==> src/rtl/aes_cbc_request_tx_pkg.sv <==
// aes_cbc_request_tx_pkg: shared AES sizes for the request framer slice
package aes_cbc_request_tx_pkg;
  localparam int AES_BLOCK_SIZE = 128;
  localparam int AES_256_KEY_LENGTH = 256;
endpackage

==> src/rtl/aes_cbc_request_tx_if.sv <==
// aes_cbc_request_tx_if: AXI-Stream bundle carrying framed requests to the cipher core
interface aes_cbc_request_tx_if #(parameter int AXIS_WIDTH = 64);
  logic [AXIS_WIDTH-1:0] tdata;
  logic [AXIS_WIDTH/8-1:0] tkeep;
  logic tuser;
  logic tlast;
  logic tvalid;
  logic tready;
  modport master(output tdata, tkeep, tuser, tlast, tvalid, input tready);
  modport slave(input tdata, tkeep, tuser, tlast, tvalid, output tready);
endinterface

==> src/rtl/aes_cbc_request_tx_serializer.sv <==
// aes_cbc_request_tx_serializer: slices a 128-bit word into AXIS_WIDTH beats, low beat first
module aes_cbc_request_tx_serializer
  import aes_cbc_request_tx_pkg::*;
#(
  parameter int AXIS_WIDTH = 64
) (
  input  logic Clk,
  input  logic Rst,
  input  logic [AES_BLOCK_SIZE-1:0] word,
  input  logic adv,
  input  logic clr,
  output logic [AXIS_WIDTH-1:0] beat,
  output logic last
);
  localparam int BEATS = AES_BLOCK_SIZE / AXIS_WIDTH;
  localparam int CW = $clog2(BEATS);
  logic [CW-1:0] cnt_q, cnt_d;
  always_comb begin
    last = cnt_q == CW'(BEATS - 1);
    cnt_d = clr ? '0 : adv ? (last ? '0 : cnt_q + 1'b1) : cnt_q;
    beat = word[int'(cnt_q)*AXIS_WIDTH +: AXIS_WIDTH];
  end
  always_ff @(posedge Clk) cnt_q <= Rst ? '0 : cnt_d;
endmodule

==> src/rtl/aes_cbc_request_tx.sv <==
// aes_cbc_request_tx: frames key halves, IV and text blocks onto the AES-CBC core's AXIS input
module aes_cbc_request_tx
  import aes_cbc_request_tx_pkg::*;
#(
  parameter int AXIS_WIDTH = 64,
  parameter int LEN_WIDTH = 16
) (
  input  logic Clk,
  input  logic Rst,
  input  logic Cmd_valid,
  output logic Cmd_ready,
  input  logic [AES_256_KEY_LENGTH-1:0] Cmd_key,
  input  logic [AES_BLOCK_SIZE-1:0] Cmd_iv,
  input  logic Cmd_enc,
  input  logic [LEN_WIDTH-1:0] Cmd_nblocks,
  input  logic Blk_valid,
  output logic Blk_ready,
  input  logic [AES_BLOCK_SIZE-1:0] Blk_data,
  aes_cbc_request_tx_if.master M_axis,
  output logic Busy,
  output logic Err_zero
);
  typedef enum logic [4:0] {
    ST_IDLE  = 5'b00001,
    ST_KEY_0 = 5'b00010,
    ST_KEY_1 = 5'b00100,
    ST_IV    = 5'b01000,
    ST_TEXT  = 5'b10000
  } state_t;
  state_t st_q, st_d;
  logic [AES_256_KEY_LENGTH-1:0] key_q, key_d;
  logic [AES_BLOCK_SIZE-1:0] iv_q, iv_d, buf_q, buf_d, word;
  logic [LEN_WIDTH-1:0] rem_q, rem_d;
  logic enc_q, enc_d, full_q, full_d, err_q, err_d;
  logic [AXIS_WIDTH-1:0] beat;
  logic last, hdr, text, tv, hs, cmd_hs, blk_hs, final_blk;
  assign hdr = st_q inside {ST_KEY_0, ST_KEY_1, ST_IV};
  assign text = st_q == ST_TEXT;
  assign tv = hdr | (text & full_q);
  assign hs = tv & M_axis.tready;
  assign final_blk = rem_q == LEN_WIDTH'(1);
  assign cmd_hs = Cmd_valid & (st_q == ST_IDLE);
  assign blk_hs = Blk_valid & text & ~full_q;
  assign word = st_q == ST_KEY_0 ? key_q[127:0] : st_q == ST_KEY_1 ? key_q[255:128] : st_q == ST_IV ? iv_q : buf_q;
  aes_cbc_request_tx_serializer #(.AXIS_WIDTH(AXIS_WIDTH)) u_ser (
    .Clk(Clk), .Rst(Rst), .word(word), .adv(hs), .clr(st_d != st_q), .beat(beat), .last(last)
  );
  always_comb begin
    st_d = st_q;
    key_d = key_q;
    iv_d = iv_q;
    enc_d = enc_q;
    rem_d = rem_q;
    buf_d = buf_q;
    full_d = full_q;
    err_d = cmd_hs & (Cmd_nblocks == '0);
    if (cmd_hs) begin
      key_d = Cmd_key;
      iv_d = Cmd_iv;
      enc_d = Cmd_enc;
      rem_d = Cmd_nblocks;
      st_d = Cmd_nblocks == '0 ? ST_IDLE : ST_KEY_0;
    end
    if (hdr & hs & last) st_d = st_q == ST_KEY_0 ? ST_KEY_1 : st_q == ST_KEY_1 ? ST_IV : ST_TEXT;
    if (blk_hs) begin
      buf_d = Blk_data;
      full_d = 1'b1;
    end
    // The last beat of a block frees the holding register and retires one block
    if (text & hs & last) begin
      full_d = 1'b0;
      rem_d = rem_q - LEN_WIDTH'(rem_q != '0);
      st_d = final_blk ? ST_IDLE : st_q;
    end
  end
  always_ff @(posedge Clk) begin
    if (Rst) begin
      st_q <= ST_IDLE;
      key_q <= '0;
      iv_q <= '0;
      enc_q <= 1'b0;
      rem_q <= '0;
      buf_q <= '0;
      full_q <= 1'b0;
      err_q <= 1'b0;
    end else begin
      st_q <= st_d;
      key_q <= key_d;
      iv_q <= iv_d;
      enc_q <= enc_d;
      rem_q <= rem_d;
      buf_q <= buf_d;
      full_q <= full_d;
      err_q <= err_d;
    end
  end
  always_comb begin
    Cmd_ready = st_q == ST_IDLE;
    Blk_ready = text & ~full_q;
    Busy = st_q != ST_IDLE;
    Err_zero = err_q;
    M_axis.tvalid = tv;
    M_axis.tdata = tv ? beat : '0;
    M_axis.tkeep = {(AXIS_WIDTH/8){tv}};
    M_axis.tuser = tv & enc_q;
    M_axis.tlast = text & full_q & last & final_blk;
  end
endmodule

==> src/flat_wrapper.sv <==
// flat-port wrapper written by rule: the top's interface ports become plain ports
module aes_cbc_request_tx_flat import aes_cbc_request_tx_pkg::*;
#(
  parameter int AXIS_WIDTH = 64,
  parameter int LEN_WIDTH = 16
)
  (Clk, Rst, Cmd_valid, Cmd_ready, Cmd_key, Cmd_iv, Cmd_enc, Cmd_nblocks, Blk_valid, Blk_ready, Blk_data, Busy, Err_zero, M_axis_tdata, M_axis_tkeep, M_axis_tuser, M_axis_tlast, M_axis_tvalid, M_axis_tready);
  aes_cbc_request_tx_if #(.AXIS_WIDTH(AXIS_WIDTH)) M_axis_i ();
  input  logic Clk;
  input  logic Rst;
  input  logic Cmd_valid;
  output logic Cmd_ready;
  input  logic [AES_256_KEY_LENGTH-1:0] Cmd_key;
  input  logic [AES_BLOCK_SIZE-1:0] Cmd_iv;
  input  logic Cmd_enc;
  input  logic [LEN_WIDTH-1:0] Cmd_nblocks;
  input  logic Blk_valid;
  output logic Blk_ready;
  input  logic [AES_BLOCK_SIZE-1:0] Blk_data;
  output logic Busy;
  output logic Err_zero;
  output wire logic [$bits(M_axis_i.tdata)-1:0] M_axis_tdata;
  output wire logic [$bits(M_axis_i.tkeep)-1:0] M_axis_tkeep;
  output wire logic [$bits(M_axis_i.tuser)-1:0] M_axis_tuser;
  output wire logic [$bits(M_axis_i.tlast)-1:0] M_axis_tlast;
  output wire logic [$bits(M_axis_i.tvalid)-1:0] M_axis_tvalid;
  input wire logic [$bits(M_axis_i.tready)-1:0] M_axis_tready;
  assign M_axis_tdata = M_axis_i.tdata;
  assign M_axis_tkeep = M_axis_i.tkeep;
  assign M_axis_tuser = M_axis_i.tuser;
  assign M_axis_tlast = M_axis_i.tlast;
  assign M_axis_tvalid = M_axis_i.tvalid;
  assign M_axis_i.tready = M_axis_tready;
  aes_cbc_request_tx #(.AXIS_WIDTH(AXIS_WIDTH), .LEN_WIDTH(LEN_WIDTH)) u_core (.Clk(Clk), .Rst(Rst), .Cmd_valid(Cmd_valid), .Cmd_ready(Cmd_ready), .Cmd_key(Cmd_key), .Cmd_iv(Cmd_iv), .Cmd_enc(Cmd_enc), .Cmd_nblocks(Cmd_nblocks), .Blk_valid(Blk_valid), .Blk_ready(Blk_ready), .Blk_data(Blk_data), .M_axis(M_axis_i), .Busy(Busy), .Err_zero(Err_zero));
endmodule
==> config.mk <==
export PLATFORM = ihp-sg13g2
export DESIGN_NAME = aes_cbc_request_tx_flat
export DESIGN_NICKNAME = d
export VERILOG_FILES = /design/src/rtl/aes_cbc_request_tx_pkg.sv /design/src/rtl/aes_cbc_request_tx_if.sv /design/src/rtl/aes_cbc_request_tx_serializer.sv /design/src/rtl/aes_cbc_request_tx.sv /design/src/flat_wrapper.sv
export SDC_FILE = /design/constraint.sdc
export NUM_CORES = 1
export LEC_CHECK = 0
export BUFFER_PORTS_ARGS = -buffer_cell sg13g2_buf_2
export CELL_PAD_IN_SITES_DETAIL_PLACEMENT = 1
export CELL_PAD_IN_SITES_GLOBAL_PLACEMENT = 1
export CORE_MARGIN = 20
export CORE_UTILIZATION = 45
export CTS_CLUSTER_DIAMETER = 150
export DETAILED_ROUTE_END_ITERATION = 6
export PLACE_DENSITY = 0.82
export SYNTH_ARGS = -nofsm -noshare
export SYNTH_HDL_FRONTEND = slang
export SYNTH_HIERARCHICAL = 1
export SYNTH_SLANG_ARGS = --single-unit
==> constraint.sdc <==
create_clock -name Clk -period 1.99 [get_ports Clk]
set_input_delay 0.0995 -clock Clk [delete_from_list [all_inputs] [get_ports Clk]]
set_output_delay 0.0995 -clock Clk [all_outputs]
set_load 0.01 [all_outputs]
==> results.md, run 1 <==
* Area Growth Syn to Fin at 46.3%
* Post-synth top cells: 1,172 x nand2_1, 537 x dfrbpq_1, 528 x a21oi_1
* Fin. Hold Viols at 0
* Critical setup path kind: reg2out
* Reg clk slew, reported paths at 0.03 ns
* Area of the core at 115,000 um2
* Slew Limit Fails at 0
* Via/cell ratio at 6.77
* IO Count at 613
* DP HPWL at 124 mm
* Row cnt at 89
* Status: finished with violations
* Hold depth at 4
* Class of the worst hold path: in2reg
* Post-route setup slack at -0.160 ns
* Global-route wire length before repair at 298 mm
* Storage cell area at 26,300 um2
* Routed WL at approximately 240 mm
* Metal2 WL at 117 mm
* Port bufs at between 600 and 700
* CP Buf/Inv Count at 4
* Layout Skew at around 0.011 ns
* Fin crit share at 1.08
* Synth area leader: dfrbpq_1
* Layout Utilization at 0.670
* CTS buffer count at between 80 and 90
* Yosys cell types at 40
* Failing checks: fanout limit, setup timing
* R2R Path Start: u_core/st_q[1]$_SDFF_PP0_
* Max-fanout violation count at 1
* Htree depth at 4
* Max Clock Freq at about 470 MHz
* Worst slew margin at 0.839
* Cell mode on critical path: buf_8
* Worst-path cell chain: nor2_2, nand3_1, buf_8, buf_8, buf_8, mux2_1, o21ai_1, o21ai_1, mux2_1, and2_1, buf_2
* Top-count cell post-synth: nand2_1
* WP data arrival at just over 2 ns
* CTS tree: done
* Hold endpoint: u_core/rem_q[5]$_SDFFE_PP0P_
* Minimum clock period at 2.15 ns
* Worst-Skew Late Latency at 0.34 ns
* Metal3 WL post-DR at 84.2 mm
* Power per cell area at 388 nW/um2
* Clock sinks at ~540
* Max Cap Viol at 0
* HP Start: Cmd_nblocks[5]
* #FFs+latches synth at 537
* Antenna viol nets, final at 0
* Final setup fails at 50
* Synthesized cell area at 52,500 um2
* Metal4 wire len at around 34 mm
* Final Net Count at 5,823
* Critical path capture point type: output port
* Routability cong. at 0.615
* Number of global-route vias before repair at around 33,000
* Die H at between 300 and 400 um
* Grt total ovfl at 0
* Synthesized area per cell at 15.7 um2
* Worst vdd ir at 12.3 mV
* Mapped Cells at roughly 3,300
* Drc violations at 0
* Cell Count, Final, Fillers Out at 5,309
* Detailed Routing Iterations Pass 1 at 5
* Fill count at 7,367
* Critical Path Fanout Max at 8
* Initial DRC Count at ~4,000
* Worst EP required at between 1.5 and 2 ns
* Vias at 35,900
* Die width at 381 um
* RSZ-0062 raised after global routing: yes
* Post-Place Cells at between 4,000 and 5,000
* LEAKAGE at 2360 nW
* Design Power at 29.8 mW
* Placed cell area at between 60,000 and 70,000 um2
* Mean routed wirelength per cell at 44.5 um
* Area occupied by multi-input gates at ~23,000 um2
* Top layer in use: Metal5
* CP startpoint kind: flop
* Tap Count at 0
* Initial antenna violation count at 7
* Final instance area at about 77,000 um2
* Deepest clock path buffer count at 3
* Top_reg_cell synth: dfrbpq_1
* Initial Utilization at 0.457
* R2r setup slk at 0.06 ns
* Root buf cell: buf_16
* Total track usage at 0.184
* Fraction of layout cells with a size suffix above 1 at 0.180
* Synth top area share at 0.502
* CP top delay family: buffers and inverters
* Worst-Margin Slew at 0.403 ns
* Post-synthesis sequential area ratio at 0.502
* R2R cell count at 10
* Die Area at 145,000 um2
* FF-to-FF End: u_core/key_q[164]$_SDFFE_PP0P_
* Hold WS at about 0.087 ns
* Top cells by area, synth: dfrbpq_1 50%, nand2_1 16%, a21oi_1 9.1%, mux2_1 6.5%, o21ai_1 4.7%
* CP peak stage delay at 0.20 ns
* Slowest-stage cell, CP: dfrbpq_2
* Pin count of the biggest net entering global routing at 17
* Number of synthesis warnings at 5
through the flow:
stage          setup slack [ns]  setup TNS, ns
5_1_grt                  -0.290         -11.05
4_1_cts                 -0.0356         -0.339
3_5_place_dp             -0.166          -4.85
6_report                 -0.160          -3.18
3_3_place_gp             0.0815              0
2_1_floorplan             0.678              0
power breakdown:
| part | total (mW) | switching (mW) | internal (mW) |
|---|---|---|---|
| Clock | 11.1 | 3.91 | 7.16 |
| Sequential | 15.6 | 0.278 | 15.3 |
| Combinational | 3.14 | 1.73 | 1.40 |
| Total | 29.8 | 5.92 | 23.9 |
area by class of cell:
class / instances / area share
antenna: 8 / 0.000567
inverter: 11 / 0.000827
tie: 537 / 0.0508
multi-input combinational: 2481 / 0.293
timing repair buffer: 1636 / 0.254
clock inverter: 1 / 0.0000709
clock buffer: 98 / 0.0579
sequential: 537 / 0.343
placed cells by master, fill, tap and decap left out, types with 8 or more instances in the layout:
cell type / n
nand2_1: 1169
buf_2: 683
tiehi: 537
dfrbpq_1: 532
dlygate4sd3_1: 529
a21oi_1: 528
buf_1: 306
o21ai_1: 271
mux2_1: 187
nand2b_1: 131
buf_16: 103
and2_1: 68
buf_8: 62
buf_4: 51
and2_2: 13
nor3_1: 12
inv_1: 10
a221oi_1: 9
antennanp: 8
nor4_2: 8
nor2_1: 8
and3_1: 8
cell families after synthesis:
logic type | share of synthesized area
flip-flops | 0.502
buffers and inverters | 0.0705
XOR/XNOR | 0.000553
multiplexers | 0.0669
AO/OA/AOI/OAI | 0.144
AND/OR/NAND/NOR | 0.216
other | 0.000277
routing by layer:
metal   vias up  global-route usage
Metal2    17800               0.497
Metal4       51              0.0315
Metal1    14900                   -
Metal5        -            0.000353
Metal3     3189               0.237
state kept, by name (all words and copies together) (netlist names):
register and flops:
u_core/key_q 256, u_core/buf_q 128, u_core/iv_q 128, u_core/rem_q 16, u_core/st_q 5, u_core/Err_zero 1
u_core/enc_q 1, u_core/full_q 1, u_core/u_ser/last 1
worst max path at each step:
| stage | startpoint | to | cells past startpoint |
|---|---|---|---|
| CTS | u_core/st_q[2]$_SDFF_PP0_ | M_axis_tdata[26] | 11 |
| detailed placement | u_core/st_q[1]$_SDFF_PP0_ | u_core/key_q[215]$_SDFFE_PP0P_ | 10 |
| global placement | u_core/st_q[1]$_SDFF_PP0_ | u_core/key_q[25]$_SDFFE_PP0P_ | 8 |
| finish | u_core/st_q[0]$_SDFF_PP1_ | M_axis_tdata[41] | 11 |
| global route | u_core/st_q[1]$_SDFF_PP0_ | M_axis_tdata[41] | 11 |
| floorplan | u_core/st_q[0]$_SDFF_PP1_ | M_axis_tdata[56] | 11 |
worst min-delay path: stages:
cell,delay (ns)
buf_2,0.07
and2_1,0.07
a221oi_1,0.09
nor3_2,0.06
timing repair:
action                     in CTS  in global routing
hold buffers                  529                  0
pin swaps                      20                 40
hold endpoints to repair      529                  0
setup endpoints to repair     145                318
resized for setup              75                129
setup buffers                   8                 18
No activity file was read; power rests on OpenSTA's default activity.
==> inputs of run 2 (changes only) <==
--- a/config.mk
+++ b/config.mk
@@ -7,12 +7,13 @@
 export LEC_CHECK = 0
 export BUFFER_PORTS_ARGS = -buffer_cell sg13g2_buf_2
 export CELL_PAD_IN_SITES_DETAIL_PLACEMENT = 1
-export CELL_PAD_IN_SITES_GLOBAL_PLACEMENT = 1
+export CELL_PAD_IN_SITES_GLOBAL_PLACEMENT = 2
 export CORE_MARGIN = 20
-export CORE_UTILIZATION = 45
+export CORE_UTILIZATION = 39
 export CTS_CLUSTER_DIAMETER = 150
 export DETAILED_ROUTE_END_ITERATION = 6
-export PLACE_DENSITY = 0.82
+export PLACE_DENSITY = 0.85
+export REMOVE_ABC_BUFFERS = 1
 export SYNTH_ARGS = -nofsm -noshare
 export SYNTH_HDL_FRONTEND = slang
 export SYNTH_HIERARCHICAL = 1
==> run 2 against run 1 <==
  * The flow finishes with violations (fanout limit)
  * Clock power down 4%
  * Count of clock-buffer cells in the layout is the same
  * Wire length decreased by 27%
  * Critical path depth up 1
  * Largest cell class unchanged
  * Largest power group unchanged
==> results.md, run 2 (synthesis gave the netlist of run 1 again) <==
* Initial DRC Count at about 1,700
* Most frequent cells in the layout: 1,172 x nand2_1, 691 x buf_2, 537 x tiehi
* Initial antenna violation count at 1
* Slew Limit Fails at 0
* Grt total ovfl at 0
* Worst EP required at 1.89 ns
* Routability cong. at 0.586
* Cell Count, Final, Fillers Out at around 5,300
* CTS buffer count at 85
* CTS tree: done
* Sw Pwr at 5.14 mW
* Vias at 29,300
* Drc violations at 0
* Die H at about 400 um
* Commonest non-fill, non-tap cell in the layout: nand2_1
* Critical path capture point type: output port
* Final instance area at about 77,000 um2
* Failing checks: fanout limit
* Worst-Skew Late Latency at 0.34 ns
* Worst slew margin at 0.824
* Clock power frac at 0.367
* Total track usage at 0.131
* Reg clk slew, reported paths at 0.03 ns
* Critical setup path kind: reg2out
* Layout Skew at slightly above 0.007 ns
* Metal2 Use GR at 0.335
* Hold WS at 0.0634 ns
* Die width at 407 um
* Fin. Hold Viols at 0
* Max Clock Freq at about 520 MHz
* Class of the worst hold path: in2reg
* Final setup fails at 0
* Power Internal at 23.9 mW
* Logic pwr share at 0.098
* Metal4 usage at 0.00901
* Status: finished with violations
* Port bufs at ~610
* Die Area at 165,000 um2
* Clock sinks at about 540
* Power per cell area at between 300 and 400 nW/um2
* Metal3 global-route usage at 0.194
* Detailed Routing Iterations Pass 1 at 5
* R2r setup slk at approximately 0.11 ns
* WP data arrival at between 1.5 and 2 ns
* Deepest clock path buffer count at 3
* DP HPWL at approximately 120 mm
* Reg power frac at 0.535
* Row cnt at 96
* Pin count of the biggest net entering global routing at 17
* Routed WL at between 150 and 200 mm
* Global-route wire length before repair at 247 mm
* Worst-path cell chain: buf_1, nor2b_2, and3_2, buf_2, buf_8, buf_8, buf_4, o21ai_1, o21ai_1, mux2_2, and2_1, buf_2
* Initial Utilization at 0.395
* Antenna viol nets, final at 0
* Root buf cell: buf_16
* Area of the core at 133,000 um2
* LEAKAGE at approximately 3500 nW
* Fraction of layout cells with a size suffix above 1 at 0.174
* Max Cap Viol at 0
* Max reg flops at approximately 260
* Tap Count at 0
* Area Growth Syn to Fin at 46.4%
* CP startpoint kind: flop
* Layout Utilization at 0.578
* Max-fanout violation count at 1
* Grt peak-use layer: Metal2
* Switching Share at 0.177
* Mean routed wirelength per cell at 32.3 um
* Number of global-route vias before repair at 31,000
* Fin crit share at 0.962
* Critical Path Fanout Max at 8
* Worst vdd ir at 11.9 mV
* Most flops, register: u_core/key_q
* Minimum clock period at 1.91 ns
* Post-Place Cells at approximately 4,700
* RSZ-0062 raised after global routing: yes
* Setup TNS at 0 ns
* CP peak stage delay at 0.20 ns
* Placed cell area at 62,600 um2
* Htree depth at 4
* IO Count at 613
* Biggest regs: u_core/key_q x256, u_core/buf_q x128, u_core/iv_q x128
* Slowest-stage cell, CP: dfrbpq_2
* Final Net Count at 5,848
* Via/cell ratio at 5.50
* Worst-Margin Slew at 0.442 ns
-- run 2: cell count changes in the layout (fill, tap and decap cells not counted), sizes merged --
cell | before | now
buf | 1205 | 1229
dlygate4sd3 | 529 | 530
antennanp | 8 | 1
-- run 2: final cells by class --
cell class                      count  area [um2]
Sequential cell                   537       26300
Clock inverter                      1        5.44
Fill cell                        8852       56100
Antenna cell                        1        5.44
Clock buffer                       98        4450
Timing Repair Buffer             1661       19600
Inverter                           11        61.7
Multi-Input combinational cell   2481       22500
Tie cell                          537        3900
-- run 2: stage by stage --
step | total power [mW] | worst slack [ns]
floorplan | 16.8 | -6.69
finish | 29.0 | 0.0760
detailed placement | 17.7 | -0.120
CTS | 29.0 | -0.00111
global route | 29.8 | -0.123
global placement | 17.6 | 0.198
-- run 2: critical path: cells and delay by family (launching register included) --
kind,cells,cell delay (ns)
flip-flops,1,0.20
multiplexers,1,0.16
AO/OA/AOI/OAI,2,0.21
AND/OR/NAND/NOR,3,0.32
buffers and inverters,6,0.58
-- run 2: final timing paths --
path | from | end | depth (start not counted)
min reg2reg | u_core/key_q[197]$_SDFFE_PP0P_ | u_core/key_q[197]$_SDFFE_PP0P_ | 2
max | u_core/st_q[1]$_SDFF_PP0_ | M_axis_tdata[14] | 12
min | Cmd_nblocks[3] | u_core/rem_q[3]$_SDFFE_PP0P_ | 4
max reg2reg | u_core/st_q[4]$_SDFF_PP0_ | u_core/rem_q[13]$_SDFFE_PP0P_ | 9
-- run 2: repair_timing --
action,4_1_cts,5_1_grt
endpoints found under the hold margin,530,0
setup buffers,8,20
resized for setup,66,88
pin swaps,7,35
setup endpoints to repair,195,92
hold buffers,530,0
-- run 2: power by group through the flow --
| stage | Sequential (mW) | Combinational [mW] | Clock (mW) |
|---|---|---|---|
| floorplan | 15.6 | 1.26 | 0 |
| global placement | 15.6 | 1.99 | 0 |
| detailed placement | 15.7 | 2.03 | 0 |
| CTS | 15.5 | 2.69 | 10.8 |
| global route | 15.6 | 3.08 | 11.1 |
| finish | 15.5 | 2.83 | 10.7 |
-- run 2: routing by layer --
| metal | share of wire | up-vias | routed length, um |
|---|---|---|---|
| Metal1 | - | 14900 | - |
| Metal2 | 0.55 | 13800 | 94900 |
| Metal3 | 0.41 | 630 | 70600 |
| Metal4 | 0.037 | 0 | 6280 |
| Metal5 | 0 | - | 0 |
